File: config.mk
export PLATFORM = asap7
export DESIGN_NAME = mac_t_loader
export DESIGN_NICKNAME = d
export VERILOG_FILES = /design/src/rtl/mac_pkg.sv /design/src/rtl/mac_t_loader.sv
export SDC_FILE = /design/constraint.sdc
export NUM_CORES = 1
export LEC_CHECK = 0
export BUFFER_PORTS_ARGS = -buffer_cell BUFx2_ASAP7_75t_R
export CELL_PAD_IN_SITES_DETAIL_PLACEMENT = 1
export CELL_PAD_IN_SITES_GLOBAL_PLACEMENT = 2
export CORE_MARGIN = 3
export CORE_UTILIZATION = 38
export CORNER = TC
export CTS_CLUSTER_DIAMETER = 10
export DETAILED_ROUTE_END_ITERATION = 10
export PLACE_DENSITY_LB_ADDON = 0.1
export SYNTH_ARGS = -nofsm -noshare
export SYNTH_HDL_FRONTEND = slang
export SYNTH_SLANG_ARGS = --single-unit
File: constraint.sdc
# times in ps, capacitances in fF
create_clock -name clk -period 540 [get_ports clk]
set_clock_uncertainty 5 [all_clocks]
set_input_delay 108 -clock clk [delete_from_list [all_inputs] [get_ports clk]]
set_output_delay 108 -clock clk [all_outputs]
set_load 1 [all_outputs]
File: src/rtl/mac_pkg.sv
// mac_pkg: shared TX-side constants, pointer-word layout
// and the one-hot state encoding of the frame loader.
package mac_pkg;

    localparam int MIN_LEN_DEF = 60;
    localparam int MAX_LEN_DEF = 1514;

    localparam int PTR_LEN_MSB = 11;
    localparam int PTR_PAD_BIT = 12;

    localparam int S_IDLE  = 0;
    localparam int S_CHECK = 1;
    localparam int S_READ  = 2;
    localparam int S_DRAIN = 3;
    localparam int S_PAD   = 4;
    localparam int S_PTR   = 5;
    localparam int S_DROP  = 6;

    typedef enum logic [6:0] {
        IDLE  = 7'b000_0001,
        CHECK = 7'b000_0010,
        READ  = 7'b000_0100,
        DRAIN = 7'b000_1000,
        PAD   = 7'b001_0000,
        PTR   = 7'b010_0000,
        DROP  = 7'b100_0000
    } ld_state_t;

    function automatic logic [15:0] ptr_word(
        input logic [11:0] len,
        input logic        pad
    );
        logic [15:0] w;
        w                  = '0;
        w[PTR_LEN_MSB:0]   = len;
        w[PTR_PAD_BIT]     = pad;
        return w;
    endfunction

endpackage

File: src/rtl/mac_t_loader.sv
// mac_t_loader: moves whole frames from the egress buffer into
// the TX data/pointer FIFOs, padding runts and dropping bad lengths.
module mac_t_loader
    import mac_pkg::*;
#(
    parameter int DATA_DEPTH = 4096,
    parameter int MIN_LEN    = MIN_LEN_DEF,
    parameter int MAX_LEN    = MAX_LEN_DEF
) (
    input  logic        clk,
    input  logic        rstn_sys,
    input  logic        in_req,
    input  logic [11:0] in_len,
    output logic        in_ack,
    output logic        in_rd,
    input  logic [7:0]  in_d,
    output logic        data_fifo_wr,
    output logic [7:0]  data_fifo_din,
    input  logic [12:0] data_fifo_used,
    output logic        ptr_fifo_wr,
    output logic [15:0] ptr_fifo_din,
    input  logic        ptr_fifo_full,
    output logic [15:0] cnt_tx_frame,
    output logic [15:0] cnt_tx_drop
);

    localparam logic [11:0] MIN_L = 12'(MIN_LEN);
    localparam logic [11:0] MAX_L = 12'(MAX_LEN);
    localparam logic [12:0] DEPTH = 13'(DATA_DEPTH);

    ld_state_t   state_q, state_d;
    logic [11:0] len_q, rem_q, rem_d, plen;
    logic [12:0] free;
    logic        short_len, bad_len, room, pad_q;

    assign short_len = len_q < MIN_L;
    assign plen      = short_len ? MIN_L : len_q;
    assign free      = DEPTH - data_fifo_used;
    assign bad_len   = (len_q == 12'd0) || (len_q > MAX_L);
    assign room      = ({1'b0, plen} <= free) && !ptr_fifo_full;

    // in_d lands the cycle after in_rd, the same cycle as its write strobe
    assign data_fifo_din = (data_fifo_wr && !pad_q) ? in_d : 8'h00;

    always_comb begin
        state_d = state_q;
        rem_d   = rem_q;
        unique case (1'b1)
            state_q[S_IDLE]: begin
                if (in_req) state_d = CHECK;
            end
            state_q[S_CHECK]: begin
                if (bad_len) begin
                    state_d = DROP;
                    rem_d   = len_q;
                end else if (room) begin
                    state_d = READ;
                    rem_d   = len_q;
                end
            end
            state_q[S_READ]: begin
                rem_d = rem_q - 12'd1;
                if (rem_q == 12'd1) state_d = DRAIN;
            end
            state_q[S_DRAIN]: begin
                if (short_len) begin
                    state_d = PAD;
                    rem_d   = MIN_L - len_q;
                end else begin
                    state_d = PTR;
                end
            end
            state_q[S_PAD]: begin
                rem_d = rem_q - 12'd1;
                if (rem_q == 12'd1) state_d = PTR;
            end
            state_q[S_PTR]: begin
                state_d = IDLE;
            end
            state_q[S_DROP]: begin
                rem_d = rem_q - 12'd1;
                if (rem_q <= 12'd1) state_d = IDLE;
            end
            default: state_d = IDLE;
        endcase
    end

    always_ff @(posedge clk or negedge rstn_sys) begin
        if (!rstn_sys) begin
            state_q      <= IDLE;
            len_q        <= '0;
            rem_q        <= '0;
            pad_q        <= 1'b0;
            in_ack       <= 1'b0;
            in_rd        <= 1'b0;
            data_fifo_wr <= 1'b0;
            ptr_fifo_wr  <= 1'b0;
            ptr_fifo_din <= '0;
            cnt_tx_frame <= '0;
            cnt_tx_drop  <= '0;
        end else begin
            state_q <= state_d;
            rem_q   <= rem_d;
            if (state_q[S_IDLE] && in_req) len_q <= in_len;
            in_ack <= state_q[S_CHECK] && !state_d[S_CHECK];
            in_rd  <= state_d[S_READ]
                   || (state_d[S_DROP] && len_q != 12'd0);
            data_fifo_wr <= (in_rd && state_q[S_READ])
                         || state_d[S_PAD];
            pad_q        <= state_d[S_PAD];
            ptr_fifo_wr  <= state_d[S_PTR];
            ptr_fifo_din <= state_d[S_PTR]
                          ? ptr_word(plen, short_len) : '0;
            if (state_d[S_PTR])
                cnt_tx_frame <= cnt_tx_frame + 16'd1;
            if (state_q[S_DROP] && state_d[S_IDLE])
                cnt_tx_drop <= cnt_tx_drop + 16'd1;
        end
    end

endmodule
* After elaboration in Yosys (flattened, before gate mapping)
Index checks and enable logic that the tools add are counted.
Storage, ports and cells: output and inout port bits 60, register bits 81, input port bits 37
Operators by class: reduce and logical (&&, ||, !) cells 18, mux-type cells 15, equality and inequality tests 3, $lt $le $gt $ge 4, add/sub/neg operators 5
Operator list (count):
- 12-bit 2-to-1 mux | 4
- 7-bit case mux with 6 select lines | 1
- 12-bit case mux with 3 select lines | 1
- 16-bit by 1-bit adder with 16-bit output (second input constant) | 2
- 6-bit 2-to-1 mux | 5
- 7-bit 2-to-1 mux | 2
- 12-bit by 13-bit <= comparator with 1-bit output | 1
- 13-bit 2-to-1 mux | 1
- 13-bit subtractor (first input constant) | 1
- 12-bit by 1-bit == test with 1-bit output (second input constant) | 1
- 12-bit by 11-bit > comparator with 1-bit output (second input constant) | 1
- 12-bit by 1-bit <= comparator with 1-bit output (second input constant) | 1
- 12-bit zero test | 1
- 12-bit by 6-bit < comparator with 1-bit output (second input constant) | 1
- 12-bit nonzero test | 1
- 12-bit by 1-bit subtractor with 12-bit output (second input constant) | 1
- 6-bit by 12-bit subtractor with 12-bit output (first input constant) | 1
- 8-bit 2-to-1 mux | 1
- 1-bit logical AND | 7
- 1-bit zero test | 3
- 1-bit logical OR | 3
- 3-bit by 1-bit != test with 1-bit output (second input constant) | 1
- 3-bit AND reduction | 1
- 3-bit nonzero test | 1
- other kinds (2) | 2

* Depth between registers and ports, before layout
Gate-level depths: netlist of run 1.
depth after elaboration 9, mapped depth 14

* Worst setup path before layout of run 1
OpenSTA, ideal clock, no wires.
path kind input-to-reg, start input data_fifo_used[3], end register cnt_tx_frame[10], slack 16.5 ps, stages 14, arrival time 499.6 ps, cell sequence BUFx2 -> OR4x1 -> BUFx3 -> NOR2x1 -> OA211x2 -> OR4x1 -> OR4x1 -> OA211x2 -> OAI21x1 -> AND3x1 -> BUFx3 -> BUFx6f -> NOR2x1 -> XNOR2x2
Between the ends: longest elaborated chain between the ends 6
RTL lines:
- start, declared | RTL line mac_t_loader.sv:19 | input logic [12:0] data_fifo_used,
- 13-bit subtractor | RTL line mac_t_loader.sv:38 | assign free = DEPTH - data_fifo_used;
- 12-bit by 13-bit <= comparator with 1-bit output | RTL line mac_t_loader.sv:40 | assign room = ({1'b0, plen} <= free) && !ptr_fifo_full;
- 1-bit logical AND | RTL line mac_t_loader.sv:40
- 6-bit 2-to-1 mux | RTL line mac_t_loader.sv:56 | end else if (room) begin
- 7-bit 2-to-1 mux | RTL line mac_t_loader.sv:53 | if (bad_len) begin
- 7-bit case mux with 6 select lines | RTL line mac_t_loader.sv:48 | unique case (1'b1)
- end signal, assigned | RTL line mac_t_loader.sv:115 | cnt_tx_frame <= cnt_tx_frame + 16'd1;
- end, declared | RTL line mac_t_loader.sv:23 | output logic [15:0] cnt_tx_frame,
Every way passes these cells. A chain may end at the register's enable or synchronous reset.

* Worst setup path after layout of run 1
start register rem_q[10], end register cnt_tx_drop[15]
Between the ends: longest elaborated chain between the ends 4
RTL lines:
- start, declared | RTL line mac_t_loader.sv:32 | logic [11:0] len_q, rem_q, rem_d, plen;
- start signal, assigned | RTL line mac_t_loader.sv:103 | rem_q <= rem_d;
- 12-bit by 1-bit <= comparator with 1-bit output | RTL line mac_t_loader.sv:82 | if (rem_q <= 12'd1) state_d = IDLE;
- 7-bit 2-to-1 mux | RTL line mac_t_loader.sv:82
- 7-bit case mux with 6 select lines | RTL line mac_t_loader.sv:48
- 1-bit logical AND | RTL line mac_t_loader.sv:116 | if (state_q[S_DROP] && state_d[S_IDLE])
- end signal, assigned | RTL line mac_t_loader.sv:117 | cnt_tx_drop <= cnt_tx_drop + 16'd1;
- end, declared | RTL line mac_t_loader.sv:24 | output logic [15:0] cnt_tx_drop
Every way passes these cells.

==> results.py, run 1 <==
metrics = {
    "synth": {
        "synthesized_cell_area_um2": 74.3,
        "main_combinational_cell_family_by_area_after_synthesis": "simple AND/OR/NAND/NOR gates",
        "post_synth_num_cell_types": 38,
        "yosysWarnings": 1,
        "synth_cells": 549,
        "area_share_of_fa_ha_maj_cells_after_synthesis_pct": 0.177,
        "synth_compound_gate_area_share_pct": 19.5,
        "synth.avg_cell_area_um2": 0.135,
        "yosys.area_share.simple_pct": 24.2,
        "yosys.area_share.xor_xnor_pct": 7.59,
        "yosysSeqAreaShare_pct": 40.3,
        "ys_seq_elements": 79,
    },
    "clocking": {
        "clk_root_buffer_cell": "BUFx4",
        "clk_latency_ps": 67,
        "postCtsHoldBufs": 0,
        "cts_num_sinks": 79,
        "post_cts_resized": 0,
        "clk_pin_slew_ps": 28,
        "postCtsSetupRepairBufs": 0,
        "maximum_clock_insertion_buffer_count": 2,
        "ctsHtreeMaxLevel": 3,
        "cts_inserted_buffers": 9,
        "cts_tree": "built",
    },
    "critical_path": {
        "timing.critical_path.from": "rem_q[10]",
        "critical_path_class": "reg -> reg",
        "cp-start-kind": "flip-flop",
        "worstPathRequired_ps": 583,
        "crit-reg2reg-launch": "rem_q[10]",
        "setup.worst_path.end_class": "flip-flop",
        "critPathMaxFanout": 4,
        "cp_data_arrival_time_ps": 545,
    },
    "placement": {
        "placement.io_buffers": 93,
        "dp.cells": 814,
        "setup_slack_at_placement_ps": 6.65,
        "dpl-instance-area_um2": 87.3,
        "finalWeightedCongestion": 0.585,
        "place_hpwl_um": 1600,
    },
    "job": {
        "drv_cap": 0,
    },
    "route": {
        "route.detailed.drc": 0,
        "wl_um": 1990,
        "routed_via_density": 6.91,
        "m2Wirelength_um": 812,
        "routed-via-count": 5733,
        "wl_m4_um": 166,
        "initialDrtViolationCount": 124,
        "antenna_left": 0,
        "dr_wl_m3_um": 939,
        "firstDrtPassIters": 4,
        "detail_route.wl_per_cell_um": 2.40,
    },
    "timing": {
        "max_slew.worst_pin.slew_ps": 138,
        "setup_viol": 0,
        "maxSlewHeadroom_pct": 57.0,
        "rsz0062_at_grt": "false",
        "report.final.hold_viol_count": 0,
        "final_worst_path_period_need_ps": 502,
        "max_freq_mhz": 1990,
        "timing.final.crit_share_pct": 93.0,
        "final.hold.worst_slack_ps": 51.9,
        "postLayoutSetupSlackWorst_ps": 37.9,
        "timing.final.max_slew_violations": 0,
        "tns_ps": 0,
    },
    "global_routing": {
        "globalRouteTotalUtil_pct": 5.83,
        "grt_first_pass_wirelength_um": 3020,
        "pin_count_of_the_biggest_net_entering_global_routing": 52,
        "overflow": 0,
        "first_global_vias": 5413,
    },
    "power_and_ir_drop": {
        "pwr-share-clk_pct": 12.4,
        "power.share.combinational_pct": 53.9,
        "internal-power_uw": 558,
        "ir_worst_vdd_mv": 2.13,
        "pwr-share-seq_pct": 33.6,
        "power.static_leakage_nw": 64.7,
        "net-switching-power_uw": 390,
        "switching_share_pct": 41.1,
        "power_density_nw_per_um2": 10600,
    },
    "layout": {
        "multiInputGateArea_um2": 38.2,
        "fin_area_um2": 89.1,
        "antenna-diode-count": 0,
        "nets": 762,
        "footprint_of_the_flip_flops_and_latches_um2": 29.9,
        "flow.area_growth_from_synthesis_pct": 19.9,
        "final_layout_size_suffix_gt1_share_pct": 33.2,
        "cell_count_final_fillers_out": 830,
        "n_fill_cell": 1300,
    },
    "die": {
        "dieArea_um2": 399,
        "die-height_um": 20.0,
        "die_w_um": 20.0,
        "rows": 50,
        "ios": 97,
        "starting_utilization_of_the_core_area_pct": 39.5,
        "design.core.area_um2": 188,
    },
    "outcome": {
        "run_status": "complete, no violations",
    },
    "min_path": {
        "worstHoldPathType": "in -> async",
    },
}
cells in the mapped netlist (all sizes together):
master	number	share of area [%]
XOR2	3	0.65
OA211	11	1.7
AND4	14	1.9
NAND3	3	0.65
AOI21	15	2.4
OAI21	24	3.8
AO22	2	0.35
OAI22	6	1.2
INV	78	4.6
OR4	17	2.3
AO32	8	1.3
OA22	1	0.20
AOI211	1	0.24
NOR3	3	0.65
DFFASRHQN	79	40
TIEHI	1	0.059
AOI22	6	1.2
BUF	34	3.5
AND5	3	0.47
OR2	11	1.3
NOR2	20	2.4
AND2	29	3.4
OR3	28	3.3
AO21	34	4.0
OR5	8	1.3
OA33	1	0.20
NAND2	12	1.4
OA21	16	2.2
AND3	44	5.2
AO33	1	0.20
MAJ	1	0.18
TIELO	1	0.059
AO31	2	0.63
XNOR2	32	6.9
logic make-up (layout without fill, tap and decap cells):
kind of cell             Yosys count  count (layout)
AO/OA/AOI/OAI                    128             128
XOR/XNOR                          35              35
adder cells (fa/ha/maj)            1               1
buffers and inverters            112             213
flip-flops                        79              79
other                              2              82
AND/OR/NAND/NOR                  192             192
power groups by stage:
stage          clock [mW]  sequential (mW)  combinational, mW
2_1_floorplan           0            0.308              0.413
3_3_place_gp            0            0.323              0.512
3_5_place_dp            0            0.324              0.517
4_1_cts             0.120            0.319              0.518
5_1_grt             0.126            0.324              0.538
6_report            0.118            0.319              0.511
metrics by stage:
step,utilization [%],power [mW]
finish,47.4,0.948
global route,47.4,0.989
CTS,47.4,0.957
detailed placement,46.4,0.842
global placement,46.4,0.835
floorplan,-,0.721
final cells by class:
class / instances / share of cell area, %
inverters: 78 / 3.85
tie cells: 82 / 4.03
clock inverters: 5 / 0.540
flip-flops and latches: 79 / 33.6
well taps: 100 / 3.27
clock buffers: 11 / 1.46
multi-input cells: 356 / 42.9
repair buffers: 119 / 10.3
path summary, 6_finish.rpt:
kind / endpoint / slack, ps / cells after the start
setup / recovery: cnt_tx_drop[15] / 38 / 10
hold / removal: cnt_tx_frame[7] / 52 / 1
setup reg to reg: cnt_tx_drop[15] / 38 / 10
hold reg to reg: rem_q[3] / 55 / 1
max in group asynchronous: len_q[2] / 365 / 2
min in group clk: rem_q[3] / 55 / 1
flip-flops by register name, summed over array words and instances (netlist names):
register	flops
cnt_tx_drop	16
len_q	12
rem_q	12
in_ack	1
ptr_fifo_din	13
cnt_tx_frame	16
state_q	7
in_rd	1
data_fifo_wr	1
routing by layer:
metal,track usage (%),vias to the layer above,share of wire [%]
M4,2.35,56,8.4
M3,11.4,255,47
M1,-,2156,-
M7,0,-,0
M2,12.8,3266,41
M6,0,0,0
M5,1.71,0,3.5
cells in the final DEF (no fill, tap or decap), types with 11 or more instances in the layout:
cell type and instances:
OR4x1 17, OA21x2 16, BUFx3 24, DFFASRHQNx1 79, AND2x2 29, AND3x1 44
OR3x1 28, TIEHIx1 79, INVx1 77, AO21x1 34, AND4x1 14, BUFx2 93
AOI21x1 15, XNOR2x2 30, OAI21x1 24, NAND2x1 12, OA211x2 11, OR2x2 11
NOR2x1 20
worst max-delay path, stage by stage, from the launching register on:
cell,delay (ps)
DFFASRHQNx1,78
AND4x1,36
AND4x1,42
NAND2x1,20
AO21x1,35
OR4x1,51
OR3x1,36
OR4x1,51
OR5x1,65
OR4x1,48
XNOR2x1,14
No activity file was read; power rests on OpenSTA's default activity.
==> run 2, diff against run 1 <==
Settings changed: CORE_ASPECT_RATIO set to 2, CORE_MARGIN 3 to not set, MAX_ROUTING_LAYER set to M5.
==> run 2 against run 1 <==
Cell count rose by 5.4%. Final area grew 1.7%. Sequential share of layout area down 0.57 points. Non-clock buffer count is 1 higher. Via count fell by 2.0%. Maximum frequency shrank 2.7%. Register-to-register slack worse by 14 ps. Flip-flop and latch count unchanged. Clock-buffer cell count increased by 2. Wire length fell by 5.9%. Sequential power is essentially flat. Largest cell class unchanged.
==> results.py, run 2 (same netlist as run 1, synthesis figures left out) <==
metrics = {
    "outcome": {
        "run_status": "complete, no violations",
    },
    "clocking": {
        "cts_num_sinks": 79,
        "postCtsSetupRepairBufs": 0,
        "maximum_clock_insertion_buffer_count": 2,
        "cts_inserted_buffers": 9,
        "clk_pin_slew_ps": 25,
        "clk_latency_ps": 66,
        "clk_root_buffer_cell": "BUFx4",
        "ctsHtreeMaxLevel": 3,
        "cts_tree": "built",
        "postCtsHoldBufs": 0,
        "post_cts_resized": 0,
    },
    "placement": {
        "dpl-instance-area_um2": 88.7,
        "place_hpwl_um": 1520,
        "placement.io_buffers": 93,
        "finalWeightedCongestion": 0.567,
        "setup_slack_at_placement_ps": -12.3,
    },
    "layout": {
        "layout.core_utilization_pct": 47.4,
        "layout.cells.most_common": "BUFx2",
        "final_layout_size_suffix_gt1_share_pct": 33.2,
        "flow.area_growth_from_synthesis_pct": 21.9,
        "nets": 763,
        "highest_count_cells_in_the_layout_ignoring_fill_and_taps": "BUFx2, DFFASRHQNx1, TIEHIx1",
        "antenna-diode-count": 0,
        "fin_area_um2": 90.6,
        "reg.largest.list": "cnt_tx_drop x16, cnt_tx_frame x16, ptr_fifo_din x13",
    },
    "route": {
        "wl_um": 1870,
        "route.detailed.drc": 0,
        "initialDrtViolationCount": 133,
        "firstDrtPassIters": 4,
        "detail_route.wl_per_cell_um": 2.14,
        "routed_via_density": 6.42,
        "routed-via-count": 5616,
        "antenna_left": 0,
    },
    "critical_path": {
        "timing.critical_path.slowest_stage_cell": "DFFASRHQNx1",
        "regToRegSetupSlack_ps": 24,
        "critPathMaxFanout": 5,
        "critical_path_s_top_delay_family": "simple AND/OR/NAND/NOR gates",
        "cp-start-kind": "flip-flop",
        "worst-path-buf-inv": 0,
        "worstPathRequired_ps": 583,
        "path_cells": "AND4x1 -> AND4x1 -> NAND2x1 -> AO21x1 -> OR4x1 -> OR3x1 -> OR4x1 -> OR5x1 -> OR4x1 -> XNOR2x1",
        "critical_path_class": "reg -> reg",
        "cp_data_arrival_time_ps": 559,
        "worst_path_largest_cell_delay_ps": 77,
        "worst_path_most_repeated_cell": "OR4x1",
        "setup.worst_path.end_class": "flip-flop",
    },
    "power_and_ir_drop": {
        "power.static_leakage_nw": 64.9,
        "p_total_uw": 960,
        "ir_worst_vdd_mv": 3.07,
        "power_density_nw_per_um2": 10600,
    },
    "global_routing": {
        "globalRouteTotalUtil_pct": 11.7,
        "pin_count_of_the_biggest_net_entering_global_routing": 39,
        "overflow": 0,
        "grt_first_pass_wirelength_um": 2910,
        "first_global_vias": 5547,
    },
    "timing": {
        "report.final.hold_viol_count": 0,
        "max_slew.worst_pin.slew_ps": 178,
        "timing.final.crit_share_pct": 95.5,
        "tns_ps": 0,
        "final_worst_path_period_need_ps": 516,
        "postLayoutSetupSlackWorst_ps": 24.2,
        "timing.final.max_slew_violations": 0,
        "rsz0062_at_grt": "false",
        "setup_viol": 0,
        "max_freq_mhz": 1940,
        "maxSlewHeadroom_pct": 44.3,
    },
    "die": {
        "starting_utilization_of_the_core_area_pct": 38.9,
        "design.core.area_um2": 191,
        "dieArea_um2": 259,
        "ios": 97,
        "die_w_um": 11.9,
        "die-height_um": 21.8,
        "rows": 72,
    },
    "job": {
        "drv_cap": 0,
    },
    "min_path": {
        "worstHoldPathType": "reg -> reg",
    },
}
run 2: worst reg2reg max path: cells and delay by family, from the launching register on:
family / cells / stage delay [ps]
compound gates: 1 / 35
flops: 1 / 77
simple gates: 8 / 366
xor+xnor: 1 / 15
run 2: path summary, 6_finish.rpt:
path | startpoint | end | depth (start not counted)
max | rem_q[10] | cnt_tx_drop[15] | 10
min | rem_q[3] | rem_q[3] | 1
max reg2reg | rem_q[10] | cnt_tx_drop[15] | 10
min reg2reg | rem_q[3] | rem_q[3] | 1
max in group asynchronous | rstn_sys | cnt_tx_drop[8] | 2
min in group asynchronous | rstn_sys | cnt_tx_frame[4] | 1
run 2: per-stage QoR:
| step | std cells | hold slack, ps |
|---|---|---|
| finish | 875 | 54.4 |
| CTS | 875 | 54.3 |
| floorplan | 629 | 52.3 |
| detailed placement | 859 | 55.2 |
| global placement | 859 | 54.3 |
| global route | 875 | 56.6 |
run 2: layer usage:
layer	share of wire (%)	up-vias	track usage [%]	wire length (um)
M7	0	-	-	0
M1	-	2158	-	-
M3	58	231	21.2	1090
M4	6.3	39	2.09	117
M5	2.4	0	2.28	44
M2	33	3188	17.4	618
M6	0	0	-	0
run 2: power by group:
group	switching [mW]	leakage (nW)	internal, mW
clock	0.0632	2.47	0.0603
sequential	0.0632	13.9	0.255
combinational	0.264	48.5	0.254
total	0.391	64.9	0.570
run 2: area by class of cell:
type | instances | area (um^2)
tap | 144 | 4.20
clock buffer | 13 | 1.68
multi-input combinational | 356 | 38.2
fill | 1328 | 100
clock inverter | 3 | 0.262
timing repair buffer | 120 | 9.26
sequential | 79 | 29.9
tie | 82 | 3.59
inverter | 78 | 3.43
==> run 3, diff against run 2 <==
Settings changed: CELL_PAD_IN_SITES_DETAIL_PLACEMENT 1 to not set, CELL_PAD_IN_SITES_GLOBAL_PLACEMENT 2 to not set, CORE_UTILIZATION 38 to 45, MAX_ROUTING_LAYER M5 to not set, PLACE_DENSITY set to 0.67, PLACE_DENSITY_LB_ADDON 0.1 to not set, SLEW_MARGIN set to 20.
==> run 3 against run 2 <==
Clock power is 7% lower. Sequential share of layout area hardly changed. Cell count is 1.3% lower. Critical path depth stayed put. Utilization is 8.0 points higher. First-iteration DRC count is 23% lower. Critical path type unchanged. Critical endpoint unchanged. Largest power group unchanged.
==> results.py, run 3 (same netlist as run 1, synthesis figures left out) <==
metrics = {
    "critical_path": {
        "setup.worst_path.end_class": "flip-flop",
        "crit-reg2reg-launch": "rem_q[9]",
        "timing.critical_path.slowest_stage_cell": "DFFASRHQNx1",
        "worst_r2r_path_depth": 10,
        "cp-start-kind": "flip-flop",
        "worst_r2r_end": "cnt_tx_drop[15]",
        "regToRegSetupSlack_ps": 39,
        "worstPathRequired_ps": 583,
        "critPathMaxFanout": 5,
        "worst_path_most_repeated_cell": "OR4x1",
        "critical_path_class": "reg -> reg",
        "cp_data_arrival_time_ps": 544,
        "path_cells": "AND4x1 -> AND4x1 -> NAND2x1 -> AO21x1 -> OR4x1 -> OR3x1 -> OR4x1 -> OR5x1 -> OR4x1 -> XNOR2x1",
        "worst_path_largest_cell_delay_ps": 77,
    },
    "placement": {
        "dp.cells": 846,
        "finalWeightedCongestion": 0.551,
        "placement.io_buffers": 93,
        "setup_slack_at_placement_ps": 5.70,
        "place_hpwl_um": 1220,
    },
    "layout": {
        "final_layout_size_suffix_gt1_share_pct": 33.2,
        "flow.area_growth_from_synthesis_pct": 21.8,
        "cell_count_final_fillers_out": 864,
        "highest_count_cells_in_the_layout_ignoring_fill_and_taps": "BUFx2, DFFASRHQNx1, TIEHIx1",
        "nets": 762,
        "n_fill_cell": 987,
        "layout.cells.most_common": "BUFx2",
        "antenna-diode-count": 0,
        "reg.largest.list": "cnt_tx_drop x16, cnt_tx_frame x16, ptr_fifo_din x13",
    },
    "die": {
        "design.core.area_um2": 163,
        "die-height_um": 20.2,
        "starting_utilization_of_the_core_area_pct": 45.5,
        "ios": 97,
        "die_w_um": 11.1,
        "dieArea_um2": 224,
        "rows": 67,
    },
    "clocking": {
        "cts_tree": "built",
        "post_cts_resized": 0,
        "cts_num_sinks": 79,
        "postCtsSetupRepairBufs": 0,
        "clk_latency_ps": 67,
        "cts_inserted_buffers": 9,
        "clk_root_buffer_cell": "BUFx4",
        "clk_pin_slew_ps": 25,
        "ctsHtreeMaxLevel": 3,
        "maximum_clock_insertion_buffer_count": 2,
        "postCtsHoldBufs": 0,
    },
    "global_routing": {
        "grt_first_pass_wirelength_um": 2520,
        "overflow": 0,
        "globalRouteTotalUtil_pct": 8.69,
        "first_global_vias": 5214,
        "pin_count_of_the_biggest_net_entering_global_routing": 50,
    },
    "route": {
        "firstDrtPassIters": 4,
        "detail_route.wl_per_cell_um": 1.80,
        "routed_via_density": 6.53,
        "route.detailed.drc": 0,
        "wl_um": 1560,
        "antenna_left": 0,
        "routed-via-count": 5638,
        "initialDrtViolationCount": 103,
    },
    "timing": {
        "rsz0062_at_grt": "false",
        "timing.final.crit_share_pct": 92.7,
        "max_slew.worst_pin.slew_ps": 101,
        "max_freq_mhz": 2000,
        "report.final.hold_viol_count": 0,
        "tns_ps": 0,
        "timing.final.max_slew_violations": 0,
        "final_worst_path_period_need_ps": 501,
        "postLayoutSetupSlackWorst_ps": 39.5,
        "setup_viol": 0,
        "maxSlewHeadroom_pct": 68.5,
    },
    "power_and_ir_drop": {
        "switching_share_pct": 40.1,
        "power.static_leakage_nw": 65.3,
        "power.share.combinational_pct": 52.9,
        "internal-power_uw": 558,
        "ir_worst_vdd_mv": 2.82,
        "net-switching-power_uw": 373,
        "pwr-share-clk_pct": 12.3,
        "pwr-share-seq_pct": 34.8,
        "power_density_nw_per_um2": 10300,
    },
    "job": {
        "drv_cap": 0,
    },
    "min_path": {
        "worstHoldPathType": "in -> async",
    },
    "outcome": {
        "run_status": "complete, no violations",
    },
}
run 3: cell types whose count changed in the layout (fill, tap and decap cells not counted), sizes merged:
| cell | delta |
|---|---|
| INV | +1 |
| BUF | -2 |
run 3: how the worst max path moves through the flow:
stage | start | end | slack [ps]
after floorplan | data_fifo_used[3] | cnt_tx_frame[10] | 17
after global placement | data_fifo_used[2] | cnt_tx_frame[2] | 10
after detailed placement | data_fifo_used[2] | cnt_tx_frame[2] | 6
after CTS | rem_q[9] | cnt_tx_drop[15] | 39
after global routing | len_q[10] | cnt_tx_frame[2] | 25
final | rem_q[9] | cnt_tx_drop[15] | 39
run 3: routing by layer:
layer	wire length, um	global-route usage, %	vias to the layer above
M1	-	-	2157
M2	572	19.1	3104
M3	807	17.9	307
M4	117	2.47	70
M5	58	2.86	0
M6	0	0	0
M7	0	0	-
run 3: through the flow:
stage | hold WS, ps | power (mW) | area [um^2] | utilization, %
2_1_floorplan | 52.3 | 0.721 | 77.8 | -
3_3_place_gp | 54.0 | 0.816 | 88.1 | 54.0
3_5_place_dp | 55.8 | 0.820 | 88.1 | 54.0
4_1_cts | 54.8 | 0.933 | 89.9 | 55.1
5_1_grt | 26.3 | 0.970 | 90.5 | 55.5
6_report | 30.2 | 0.932 | 90.5 | 55.5
run 3: power by group through the flow:
stage | registers [mW] | logic, mW | clock network, mW
2_1_floorplan | 0.308 | 0.413 | 0
4_1_cts | 0.324 | 0.493 | 0.117
3_5_place_dp | 0.329 | 0.491 | 0
6_report | 0.324 | 0.492 | 0.115
5_1_grt | 0.330 | 0.518 | 0.122
3_3_place_gp | 0.328 | 0.489 | 0
run 3: area by class of cell:
class                   count  area [um^2]  share of cell area (%)
clock inverters             4        0.321                   0.354
multi-input cells         356         38.2                    42.3
clock buffers              12         1.47                    1.63
flip-flops and latches     79         29.9                    33.1
repair buffers            119         9.58                    10.6
well taps                 134         3.91                    4.32
inverters                  78         3.43                    3.79
tie cells                  82         3.59                    3.96
run 3: critical path, delay by kind of cell (launching register included):
kind	cells	cell delay, ps
compound gates	1	37
xor+xnor	1	14
flops	1	77
simple gates	8	347
